$ cat config.mk
export PLATFORM = ihp-sg13g2
export DESIGN_NAME = demux_rr_sched
export DESIGN_NICKNAME = d
export VERILOG_FILES = /design/src/rtl/demux_pkg.sv /design/src/rtl/demux_rr_pick.sv /design/src/rtl/demux_rr_sched.sv
export SDC_FILE = /design/constraint.sdc
export NUM_CORES = 1
export LEC_CHECK = 0
export ABC_CLOCK_PERIOD_IN_PS = 1920
export BUFFER_PORTS_ARGS = -buffer_cell sg13g2_buf_2
export CAP_MARGIN = 20
export CORE_MARGIN = 25
export CORE_UTILIZATION = 59
export CTS_BUF_LIST = sg13g2_buf_4
export CTS_CLUSTER_SIZE = 8
export DETAILED_ROUTE_END_ITERATION = 6
export PLACE_DENSITY = 0.89
export SYNTH_ARGS = -nofsm -noshare
export SYNTH_HDL_FRONTEND = slang
export SYNTH_SLANG_ARGS = --single-unit
$ cat constraint.sdc
create_clock -name clk -period 1.92 [get_ports clk]
set_input_delay 0.384 -clock clk [delete_from_list [all_inputs] [get_ports clk]]
set_output_delay 0.384 -clock clk [all_outputs]
set_load 0.02 [all_outputs]
$ cat src/rtl/demux_pkg.sv
// Shared types and helpers for the round-robin demux scheduler.
package demux_pkg;

  localparam int NCH = 4;

  typedef enum logic [1:0] {
    SEEK = 2'd0,
    RUN  = 2'd1,
    HOLD = 2'd2
  } state_e;

  // Next enabled channel after cur, searching cur+1, +2, +3, then cur itself.
  // Returns cur unchanged when the mask is empty.
  function automatic logic [1:0] next_en_ch(input logic [1:0] cur,
                                            input logic [NCH-1:0] mask);
    logic [1:0] idx;
    logic       hit;
    next_en_ch = cur;
    hit        = 1'b0;
    for (int i = 1; i <= NCH; i++) begin
      idx = cur + i[1:0];
      if (!hit && mask[idx]) begin
        next_en_ch = idx;
        hit        = 1'b1;
      end else begin
        hit = hit;
      end
    end
  endfunction

endpackage

$ cat src/rtl/demux_rr_pick.sv
// Combinational next-enabled-channel finder shared by burst rotation,
// timeout rotation and the SEEK walk.
module demux_rr_pick
  import demux_pkg::*;
(
  input  logic [1:0]     cur_i,
  input  logic [NCH-1:0] mask_i,
  output logic [1:0]     next_o,
  output logic           found_o
);

  // Search order starts one past the current channel and wraps back to it.
  always_comb begin
    next_o  = next_en_ch(cur_i, mask_i);
    found_o = |mask_i;
  end

endmodule

$ cat src/rtl/demux_rr_sched.sv
// Round-robin scheduler in front of a 1-to-4 demux: takes one valid/ready
// word stream, holds each word in an output register and steers it to a
// channel with burst rotation, an enable mask and a stall timeout.
module demux_rr_sched
  import demux_pkg::*;
#(
  parameter int DW      = 8,
  parameter int BURST   = 4,
  parameter int TIMEOUT = 16
) (
  input  logic          clk,
  input  logic          rst_n,
  input  logic          in_valid,
  input  logic [DW-1:0] in_data,
  output logic          in_ready,
  input  logic [3:0]    ch_en,
  output logic [1:0]    sel,
  output logic [DW-1:0] out_data,
  output logic [3:0]    out_valid,
  input  logic [3:0]    out_ready,
  output logic          drop,
  output logic          busy
);

  // Counter widths never collapse to zero bits for degenerate parameters.
  localparam int BW = (BURST > 1) ? $clog2(BURST) : 1;
  localparam int SW = (TIMEOUT > 0) ? $clog2(TIMEOUT + 1) : 1;
  localparam logic [BW-1:0] BURST_LAST = BW'(BURST - 1);
  localparam logic [SW-1:0] STALL_LAST = SW'((TIMEOUT > 0) ? (TIMEOUT - 1) : 0);

  state_e        state_q, state_d;
  logic [1:0]    cur_ch_q, cur_ch_d;
  logic [BW-1:0] burst_q, burst_d;
  logic [SW-1:0] stall_q, stall_d;
  logic [1:0]    sel_q, sel_d;
  logic [DW-1:0] data_q, data_d;
  logic [3:0]    valid_q, valid_d;
  logic          drop_q, drop_d;
  logic          busy_q, busy_d;

  logic [1:0]    nxt_ch_s;
  logic          any_en_s;
  logic          accept_s;

  demux_rr_pick u_pick (
    .cur_i   (cur_ch_q),
    .mask_i  (ch_en),
    .next_o  (nxt_ch_s),
    .found_o (any_en_s)
  );

  // Upstream ready: open in RUN on an enabled channel, and in HOLD only when
  // the held word leaves this cycle so back-to-back words need no bubble.
  always_comb begin
    case (state_q)
      RUN:     in_ready = ch_en[cur_ch_q];
      HOLD:    in_ready = out_ready[sel_q] & ch_en[cur_ch_q];
      default: in_ready = 1'b0;
    endcase
  end

  assign accept_s = in_valid & in_ready;

  // Next-state, counter and output-register update for the SEEK/RUN/HOLD FSM.
  always_comb begin
    state_d  = state_q;
    cur_ch_d = cur_ch_q;
    burst_d  = burst_q;
    stall_d  = stall_q;
    sel_d    = sel_q;
    data_d   = data_q;
    valid_d  = valid_q;
    drop_d   = 1'b0;
    busy_d   = busy_q;

    case (state_q)
      SEEK: begin
        burst_d = '0;
        if (ch_en[cur_ch_q]) begin
          state_d = RUN;
        end else if (any_en_s) begin
          cur_ch_d = nxt_ch_s;
          state_d  = RUN;
        end else begin
          state_d = SEEK;
        end
      end

      RUN: begin
        if (!accept_s && !ch_en[cur_ch_q]) begin
          state_d = SEEK;
        end else begin
          state_d = RUN;
        end
      end

      HOLD: begin
        if (out_ready[sel_q]) begin
          // Held word leaves; a simultaneous accept is handled below.
          busy_d  = 1'b0;
          valid_d = 4'b0000;
          stall_d = '0;
          state_d = ch_en[cur_ch_q] ? RUN : SEEK;
        end else if ((TIMEOUT > 0) && (stall_q == STALL_LAST)) begin
          // Give up on the stuck channel and move the rotation past it.
          busy_d   = 1'b0;
          valid_d  = 4'b0000;
          drop_d   = 1'b1;
          stall_d  = '0;
          burst_d  = '0;
          cur_ch_d = nxt_ch_s;
          state_d  = any_en_s ? RUN : SEEK;
        end else begin
          stall_d = stall_q + SW'(1);
        end
      end

      default: begin
        state_d = SEEK;
      end
    endcase

    // A new word always lands on the current channel and counts toward its burst.
    if (accept_s) begin
      data_d  = in_data;
      sel_d   = cur_ch_q;
      valid_d = 4'b0001 << cur_ch_q;
      busy_d  = 1'b1;
      stall_d = '0;
      state_d = HOLD;
      if (burst_q == BURST_LAST) begin
        burst_d  = '0;
        cur_ch_d = nxt_ch_s;
      end else begin
        burst_d = burst_q + BW'(1);
      end
    end else begin
      data_d = data_d;
    end
  end

  // State and output registers; reset discards any held word without a drop pulse.
  always_ff @(posedge clk or negedge rst_n) begin
    if (!rst_n) begin
      state_q  <= SEEK;
      cur_ch_q <= 2'd0;
      burst_q  <= '0;
      stall_q  <= '0;
      sel_q    <= 2'd0;
      data_q   <= '0;
      valid_q  <= 4'b0000;
      drop_q   <= 1'b0;
      busy_q   <= 1'b0;
    end else begin
      state_q  <= state_d;
      cur_ch_q <= cur_ch_d;
      burst_q  <= burst_d;
      stall_q  <= stall_d;
      sel_q    <= sel_d;
      data_q   <= data_d;
      valid_q  <= valid_d;
      drop_q   <= drop_d;
      busy_q   <= busy_d;
    end
  end

  assign sel       = sel_q;
  assign out_data  = data_q;
  assign out_valid = valid_q;
  assign drop      = drop_q;
  assign busy      = busy_q;

endmodule

Yosys cells after proc, flatten, opt, wreduce, memory -nomap -nowiden
Index checks and enable logic that the tools add are counted.
{"block": "classes", "n_addsub": 5, "order_cmp": 5, "eq_ne": 7, "shifts": 1, "n_mux": 53, "bitwise": 2, "n_reduce_logical": 16}
{"operator": "2-bit 2-to-1 mux", "n": 17}
{"operator": "5-bit 2-to-1 mux", "n": 4}
{"operator": "1-bit 2-to-1 mux", "n": 19}
{"operator": "4-bit 2-to-1 mux", "n": 4}
{"operator": "2-bit by 3-bit < comparator with 1-bit output (second input constant)", "n": 5}
{"operator": "1-bit binary-select mux with 2-bit select", "n": 5}
{"operator": "2-bit case mux with 2 select lines", "n": 2}
{"operator": "3-bit inequality test (second input constant)", "n": 2}
{"operator": "2-bit case mux with 3 select lines", "n": 1}
{"operator": "3-bit nonzero test", "n": 2}
{"operator": "5-bit by 1-bit adder with 5-bit output (second input constant)", "n": 1}
{"operator": "5-bit by 4-bit == test with 1-bit output (second input constant)", "n": 1}
{"operator": "1-bit zero test", "n": 5}
{"operator": "2-bit by 1-bit adder with 2-bit output (second input constant)", "n": 2}
{"operator": "2-bit adder (second input constant)", "n": 2}
{"operator": "2-bit == test (second input constant)", "n": 2}
{"operator": "1-bit logical AND", "n": 4}
{"operator": "4-bit inequality test (second input constant)", "n": 1}
{"operator": "4-bit OR reduction", "n": 1}
{"operator": "1-bit by 2-bit << shifter with 4-bit output (first input constant)", "n": 1}
{"operator": "3-bit AND reduction", "n": 1}
{"operator": "1-bit bitwise AND", "n": 2}
{"operator": "2-bit by 1-bit == test with 1-bit output (second input constant)", "n": 1}
{"operator": "2-bit zero test", "n": 1}
{"operator": "3 further kinds", "n": 3}
{"block": "totals", "reg_bits": 27, "input_bits": 19, "out_inout_bits": 17, "elab_cells": 98}

Depth between registers and ports, before layout
Gate-level depths: netlist (run 1).
{"block": "logic_depth", "ltp_word": 18, "ltp_mapped": 7, "ltp_nobuf": 5}

Hierarchy
Synthesis (run 1) repeated with hierarchy kept, for this count alone.
{"block": "unflattened", "hier_cells": 136, "area_unflattened_um2": 2641.6}
{"mod": "demux_rr_sched", "n_inst": 1, "cells_each": 122, "area_each_um2": 2507.4, "seq_area_each_um2": 1322.7}
{"mod": "demux_rr_pick", "n_inst": 1, "cells_each": 14, "area_each_um2": 134.2, "seq_area_each_um2": 0.0}

Worst setup path before layout (run 1)
No wires, ideal clock.
{"block": "synth_timing", "kind": "input to register", "startpoint": "input out_ready[2]", "endpoint": "register data_q[0] (netlist: out_data[0])", "setup_time_ns": 0.122, "arrival_time_ns": 1.155, "t_required_ns": 1.798, "setup_slack_ns": 0.643, "path_stages": 6, "n_path_buf": 2, "path_cell_list": "mux4_1 a21o_1 and3_1 buf_4 buf_8 mux2_1"}
{"block": "synth_between", "elab_chain_len": 5}
{"item": "from (decl)", "line_no": "demux_rr_sched.sv:20", "rtl": "input logic [3:0] out_ready,"}
{"item": "1-bit binary-select mux with 2-bit select", "line_no": "demux_rr_sched.sv:57", "rtl": "HOLD: in_ready = out_ready[sel_q] & ch_en[cur_ch_q];"}
{"item": "1-bit 2-to-1 mux (not written as such)", "line_no": "demux_rr_sched.sv:57"}
{"item": "1-bit bitwise AND", "line_no": "demux_rr_sched.sv:57"}
{"item": "1-bit case mux with 2 select lines", "line_no": "demux_rr_sched.sv:55", "rtl": "case (state_q)"}
{"item": "1-bit bitwise AND", "line_no": "demux_rr_sched.sv:62", "rtl": "assign accept_s = in_valid & in_ready;"}
{"item": "to (signal assigned)", "line_no": "demux_rr_sched.sv:160", "rtl": "data_q <= data_d;"}
{"item": "to (decl)", "line_no": "demux_rr_sched.sv:36", "rtl": "logic [DW-1:0] data_q, data_d;"}
No other way between the ends. The select of a mux whose other input is x is not followed.
A chain may end at the register's enable or synchronous reset.

Final worst setup path (run 1)
{"block": "layout_timing", "startpoint": "register sel_q[0] (netlist: sel[0])", "endpoint": "output in_ready"}
{"block": "layout_between", "elab_chain_len": 4}
{"item": "from (decl)", "line_no": "demux_rr_sched.sv:35", "rtl": "logic [1:0] sel_q, sel_d;"}
{"item": "from (signal assigned)", "line_no": "demux_rr_sched.sv:159", "rtl": "sel_q <= sel_d;"}
{"item": "1-bit binary-select mux with 2-bit select", "line_no": "demux_rr_sched.sv:57"}
{"item": "1-bit 2-to-1 mux (not written as such)", "line_no": "demux_rr_sched.sv:57"}
{"item": "1-bit bitwise AND", "line_no": "demux_rr_sched.sv:57"}
{"item": "1-bit case mux with 2 select lines", "line_no": "demux_rr_sched.sv:55"}
{"item": "to (decl)", "line_no": "demux_rr_sched.sv:15", "rtl": "output logic in_ready,"}
No other way between the ends. The select of a mux whose other input is x is not followed.

==> metrics.md, run 1 <==
| Metric | Value |
|---|---|
| Area of the core | `3920 um^2` |
| Crit. End Element | `primary output` |
| Die height | `116 um` |
| Fin crit share | `77.0%` |
| Worst hold path type | `reg2reg` |
| WL/cell | `between 20 and 30 um` |
| Postcts setup bufs | `0` |
| Share of cells above drive strength 1 | `between 20% and 30%` |
| Post-synthesis sequential area ratio | `~52%` |
| Slew Limit Fails | `0` |
| Worst reg-to-reg setup slack | `between 400 and 500 ps` |
| Worst path depth | `4` |
| Slew @ Worst Pin | `257 ps` |
| Number of global-route vias before repair | `approximately 1200` |
| TritonRoute pass-1 iters | `4` |
| CP max-delay cell | `mux4_1` |
| Max_cap viols | `0` |
| Vias after detailed routing | `1146` |
| Worst Setup SP | `sel[0]$_DFFE_PN0P_` |
| Grt total ovfl | `0` |
| Max-fanout violation count | `0` |
| Synth Instances | `134` |
| CTS hold repair buffers | `0` |
| Critical path peak fanout | `5` |
| Initial antenna violation count | `0` |
| Sink Count | `27` |
| Req. time, crit path | `1540 ps` |
| CP endpoint | `in_ready` |
| Worst skew pair latency | `190 ps` |
| Vias per inst | `6.51` |
| Delay-heaviest family, CP | `multiplexers` |
| Die ar. | `13400 um^2` |
| Final Hold Vio Count | `0` |
| Number of remaining DRC errors | `0` |
| Final setup viols | `0` |
| Worst setup path class | `reg2out` |
| Netlist cell types | `29` |
| Syn Area/Cell | `19.0 um^2` |
| Port-buffer cells | `35` |
| H-tree depth | `2` |
| Crit path cell chain | `mux4_1 -> a21o_1 -> and2_1 -> buf_2` |
| Mapped Area | `~2500 um^2` |
| Largest net degree at the start of global routing | `9` |
| Post-Route WL | `4.83 mm` |
| Clk_skew | `4.92 ps` |
| Unrepaired setup endpoints after global routing | `false` |
| RePlAce Congestion | `roughly 0.53` |
| Post-route ant nets | `0` |
| Starting density of the core | `64.9%` |
| Reg2reg end | `out_data[4]$_DFFE_PN0P_` |
| Reg-to-reg startpoint | `state_q[1]$_DFFE_PN0P_` |
| Status | `finished clean` |
| Yosys warnings | `1` |
| First-pass GRT wire length | `7.62 mm` |
| Critical Path Start Type | `register` |
| CTS tree | `done` |
| Seq cells post-synth | `27` |
| DP Wirelength | `between 3 and 4 mm` |
| Peak supply drop | `between 0.005 and 0.006 V` |
| Pleak | `80.9 nW` |
| Die W | `116 um` |
| Nets@finish | `roughly 200` |
| Gr usage total | `roughly 5%` |
| # IOs | `36` |
| Cts bufs inserted | `5` |
| CP peak stage delay | `approximately 300 ps` |
| Clk buf depth | `2` |
| Post-DP Area | `around 2800 um^2` |
| Worst r2r path cells | `5` |
| Relative slew margins | `between 80 and 90%` |
| Clock transition at path regs | `50 ps` |
| Buffer and inverter count on the worst path | `1` |
| Pwr/cell area | `748 nW/um^2` |
| Setup TNS | `0 ps` |
| Diode count | `0` |
| N_taps | `0` |
| Ys flop type | `dfrbpq_1` |
| Area Overhead vs Synth | `12.8%` |
| # resized after CTS | `0` |
| FP Rows | `16` |
| Worst path arrival time | `1100 ps` |
| Minimum clock period | `1480 ps` |
| Final instance area | `2870 um^2` |
| CTS Root Cell | `buf_4` |
| Highest Clock Rate | `676 MHz` |
| Syn Nets | `roughly 150` |
| Drt initial violations | `between 100 and 150` |
synth_stat cells (2+ instances only):
cell / n / area share, %
a21o_1: 6 / 3.0
a21oi_1: 12 / 4.3
a22oi_1: 3 / 1.3
and2_1: 2 / 0.71
and3_1: 3 / 1.5
buf_8: 2 / 1.9
dfrbpq_1: 27 / 52
inv_1: 5 / 1.1
mux2_1: 11 / 7.9
mux4_1: 2 / 3.0
nand2_1: 9 / 2.6
nand2b_1: 4 / 1.4
nand3_1: 3 / 1.1
nor2_1: 11 / 3.1
nor2b_1: 6 / 2.1
nor3_1: 4 / 1.4
nor4_1: 2 / 0.86
o21ai_1: 11 / 3.9
metrics by stage:
step / hold WS (ps) / cells / worst slack [ps] / total power [mW] / util (%)
detailed placement: 281 / 170 / 316 / 1.94 / 71.2
global route: 313 / 176 / 370 / 2.26 / 73.1
finish: 288 / 176 / 441 / 2.15 / 73.1
floorplan: 264 / 134 / 643 / 1.76 / -
global placement: 275 / 170 / 383 / 1.91 / 71.2
CTS: 294 / 176 / 441 / 2.15 / 73.1
per-layer routing:
layer,track usage [%],wire [um]
Metal3,7.80,2120
Metal4,0.136,205
Metal2,13.1,2500
Metal5,0,0
worst min-delay path by stage:
stage | startpoint | endpoint | slack (ps) | cells after the start
after global placement | out_valid[0]$_DFFE_PN0P_ | out_valid[0]$_DFFE_PN0P_ | 280 | 2
after detailed placement | out_valid[0]$_DFFE_PN0P_ | out_valid[0]$_DFFE_PN0P_ | 280 | 2
after global routing | out_valid[0]$_DFFE_PN0P_ | out_valid[0]$_DFFE_PN0P_ | 310 | 2
final | out_valid[0]$_DFFE_PN0P_ | out_valid[0]$_DFFE_PN0P_ | 290 | 2
after CTS | out_valid[0]$_DFFE_PN0P_ | out_valid[0]$_DFFE_PN0P_ | 290 | 2
after floorplan | stall_q[4]$_DFFE_PN0P_ | stall_q[4]$_DFFE_PN0P_ | 260 | 2
worst min-delay path, delay by kind of cell, from the launching register on:
kind	cells	cell delay [ps]
flops	1	180
compound gates	1	40
simple gates	1	40
flip-flops by register name, summed over array words and instances (netlist names):
name,flops
out_data,8
stall_q,5
out_valid,4
burst_q,2
cur_ch_q,2
sel,2
state_q,2
busy,1
drop,1
cells in the final DEF (no fill, tap or decap), types with 3 or more instances in the layout:
master	synthesis	layout
dfrbpq_1	27	27
buf_2	1	36
o21ai_1	11	11
buf_4	1	5
nor2_1	11	11
buf_1	1	6
a21o_1	6	6
nand3_1	3	3
a22oi_1	3	3
mux2_1	11	11
nand2_1	9	9
nand2b_1	4	4
a21oi_1	12	12
nor3_1	4	4
and3_1	3	3
inv_1	5	6
nor2b_1	6	6
layout make-up:
class                           count  area, um^2
Sequential cell                    27        1320
Multi-Input combinational cell     96        1070
Fill cell                         180        1050
Timing Repair Buffer               42         370
Clock buffer                        5        72.6
Inverter                            5        27.2
Clock inverter                      1        5.44
cells by family after synthesis:
| kind of cell | Yosys count | share of synthesized area [%] |
|---|---|---|
| and+or+nand+nor | 48 | 16.8 |
| AOI/OAI and AO/OA | 33 | 13.1 |
| DFF | 27 | 52.0 |
| muxes | 14 | 11.6 |
| buffers and inverters | 11 | 5.92 |
| xor gates and xnor gates | 1 | 0.571 |
power by group:
| part | internal [mW] | total (mW) | switching (mW) |
|---|---|---|---|
| combinational | 0.350 | 0.743 | 0.393 |
| sequential | 1.08 | 1.20 | 0.121 |
| clock | 0.0978 | 0.206 | 0.109 |
Note: power is estimated with default switching activity, not from simulation.
==> inputs of run 2 (changes only) <==
ABC_AREA = 1   (was unset)
ABC_CLOCK_PERIOD_IN_PS = 1400   (was 1920)
CORE_UTILIZATION = 55   (was 59)
PLACE_DENSITY = 0.83   (was 0.89)
clock period = 1.4 ns   (was 1.92 ns; I/O delays follow)
==> metrics.md, run 2 <==
| Metric | Value |
|---|---|
| Cts bufs inserted | `5` |
| H-tree depth | `2` |
| Most frequent cell after synthesis | `nand2_1` |
| Post-DP Area | `2920 um^2` |
| Post-Route WL | `between 4 and 5 mm` |
| Crit. End Element | `primary output` |
| Largest net degree at the start of global routing | `9` |
| RePlAce Congestion | `~0.57` |
| Logic pwr share | `41.3%` |
| Status | `finished clean` |
| Share of cells above drive strength 1 | `26.2%` |
| Area Overhead vs Synth | `19.7%` |
| Crit path cell chain | `buf_1 -> a21oi_2 -> nand2_1 -> o21ai_1 -> buf_2 -> nand2_2 -> inv_2 -> buf_8` |
| Initial antenna violation count | `0` |
| Non-Filler Instances | `225` |
| CP peak stage delay | `240 ps` |
| First-pass GRT wire length | `7.64 mm` |
| Netlist cell types | `25` |
| Diode count | `0` |
| Max reg flops | `8` |
| Dominant cells by area after synthesis | `dfrbpq_1 (51%), nand2_1 (12%), mux2_1 (5.6%)` |
| Req. time, crit path | `1120 ps` |
| WL/cell | `21.8 um` |
| Cell taking the most area after synthesis | `dfrbpq_1` |
| Switching power | `1.05 mW` |
| Layout fillers | `219` |
| Vias after detailed routing | `1273` |
| Highest Clock Rate | `755 MHz` |
| Critical Path Start Type | `register` |
| Post-route ant nets | `0` |
| Syn Nets | `186` |
| CP max-delay cell | `dfrbpq_2` |
| Yosys top cell area share | `50.9%` |
| Area of the core | `4380 um^2` |
| FP Rows | `17` |
| Drt initial violations | `~110` |
| # IOs | `36` |
| Multi-input gate area | `1070 um^2` |
| Most common library cells after synthesis | `nand2_1 (42), dfrbpq_1 (27), inv_1 (18), nor2_1 (14), nand3_1 (13)` |
| Metal4 routed WL | `160 um` |
| Placed Cells | `208` |
| Port-buffer cells | `35` |
| Slew @ Worst Pin | `197 ps` |
| Ys flop type | `dfrbpq_1` |
| Worst skew pair latency | `200 ps` |
| Final instance area | `3110 um^2` |
| Clock power frac | `under 10%` |
| Pwr/cell area | `1050 nW/um^2` |
| DP Wirelength | `4.06 mm` |
| CTS hold repair buffers | `0` |
| Mapped Area | `2600 um^2` |
| Sink Count | `27` |
| Nets@finish | `245` |
| Die ar. | `14100 um^2` |
| Post-synthesis sequential area ratio | `about half` |
| CTS Root Cell | `buf_4` |
| Vias per inst | `roughly 5.7` |
| Worst setup path class | `reg2out` |
| Pleak | `96.2 nW` |
| Slew Limit Fails | `0` |
| Most common cell after layout, fill and taps aside | `nand2_1` |
| Metal2 wire length | `between 2 and 2.5 mm` |
| Worst reg-to-reg setup slack | `180 ps` |
| Worst path arrival time | `1050 ps` |
| Total internal power | `2.21 mW` |
| Yosys warnings | `1` |
| Synth Instances | `167` |
| Final hold slack | `around 280 ps` |
| Fin crit share | `94.7%` |
| Final Hold Vio Count | `0` |
| Max_cap viols | `0` |
| Peak supply drop | `0.0129 V` |
| Die height | `around 120 um` |
| N_taps | `0` |
| Seq cells post-synth | `27` |
| Grt total ovfl | `0` |
| Max-fanout violation count | `0` |
| Minimum clock period | `1330 ps` |
| Number of remaining DRC errors | `0` |
| TritonRoute pass-1 iters | `4` |
| Clk_skew | `between 3 and 4 ps` |
| Syn Area/Cell | `approximately 16 um^2` |
| Sequential cell area | `1320 um^2` |
| Seq pwr share | `49.9%` |
| Clk buf depth | `2` |
| CTS tree | `done` |
| Switching share of power | `roughly 32%` |
| Number of global-route vias before repair | `1214` |
| Starting density of the core | `59.4%` |
| Commonest cells after routing, fill and taps aside | `nand2_1 (41), buf_2 (36), dfrbpq_1 (26), inv_1 (18), buf_1 (17)` |
| Gr usage total | `4.90%` |
| Final setup viols | `0` |
| Relative slew margins | `92.1%` |
| Die W | `119 um` |
| Critical path peak fanout | `8` |
| Worst hold path type | `in2reg` |
| Metal3 wire len | `roughly 2.3 mm` |
| Clock transition at path regs | `50 ps` |
==> run 2: cell types whose count changed after synthesis, moves of 3 or more <==
cell | before | now
nand2_1 | 9 | 42
nand2_2 | 0 | 3
nor2_1 | 11 | 14
nand3_1 | 3 | 13
a21o_1 | 6 | 1
and3_1 | 3 | 0
inv_1 | 5 | 18
mux2_1 | 11 | 8
nor2b_1 | 6 | 2
a22oi_1 | 3 | 0
nor3_1 | 4 | 0
==> run 2: cell type report <==
cell class | count | share of cell area [%]
inverters | 21 | 4.14
clock inverters | 1 | 0.175
multi-input cells | 115 | 34.4
flip-flops and latches | 27 | 42.5
repair buffers | 56 | 16.4
clock buffers | 5 | 2.33
==> run 2: repair_timing <==
action	CTS	global route
gates resized for setup	1	6
setup endpoints to repair	1	16
setup buffers	0	11
pin swaps	0	3
endpoints found under the hold margin	0	0
==> run 2: path summary, 6_finish.rpt <==
check,start,to,cells after the start
min reg2reg,stall_q[4]$_DFFE_PN0P_,stall_q[4]$_DFFE_PN0P_,1
min,in_data[6],out_data[6]$_DFFE_PN0P_,2
max reg2reg,cur_ch_q[0]$_DFF_PN0_,cur_ch_q[0]$_DFF_PN0_,11
max in group asynchronous,rst_n,out_valid[2]$_DFFE_PN0P_,2
max,cur_ch_q[0]$_DFF_PN0_,in_ready,8
min in group asynchronous,rst_n,burst_q[0]$_DFFE_PN0P_,1
==> run 2: metrics by stage <==
stage,utilization [%],setup TNS (ps),total power [mW],worst slack [ps]
4_1_cts,68.4,0,3.16,7.76
3_5_place_dp,66.6,0,2.87,0.993
6_report,71.1,0,3.26,74.7
2_1_floorplan,-,0,2.53,283
5_1_grt,71.1,-4.78,3.48,-4.78
3_3_place_gp,66.6,0,2.81,83.3
==> run 2: metal layers <==
layer / global-route usage [%] / share of wire (%) / vias up
Metal4: 0 / 3.3 / 0
Metal2: 12.3 / 50 / 559
Metal3: 7.78 / 46 / 36
Metal1: - / - / 678
Metal5: 0 / 0 / -
==> run 2: logic make-up after synthesis <==
kind of cell | synth area share [%]
muxes | 5.58
AOI/OAI and AO/OA | 8.58
buffers and inverters | 8.44
xor gates and xnor gates | 1.12
DFF | 50.9
and+or+nand+nor | 25.4
==> run 2: worst max-delay path, delay by kind of cell (launching register included) <==
kind,cells,cell delay [ps]
simple gates,2,140
compound gates,2,140
buf+inv,4,340
flops,1,240
==> run 2: power groups by stage <==
stage               logic (mW)  registers (mW)  clock network, mW
floorplan                0.816            1.71                  0
global placement          1.18            1.63                  0
detailed placement        1.23            1.64                  0
CTS                       1.24            1.63              0.297
global route              1.49            1.66              0.332
finish                    1.35            1.63              0.288
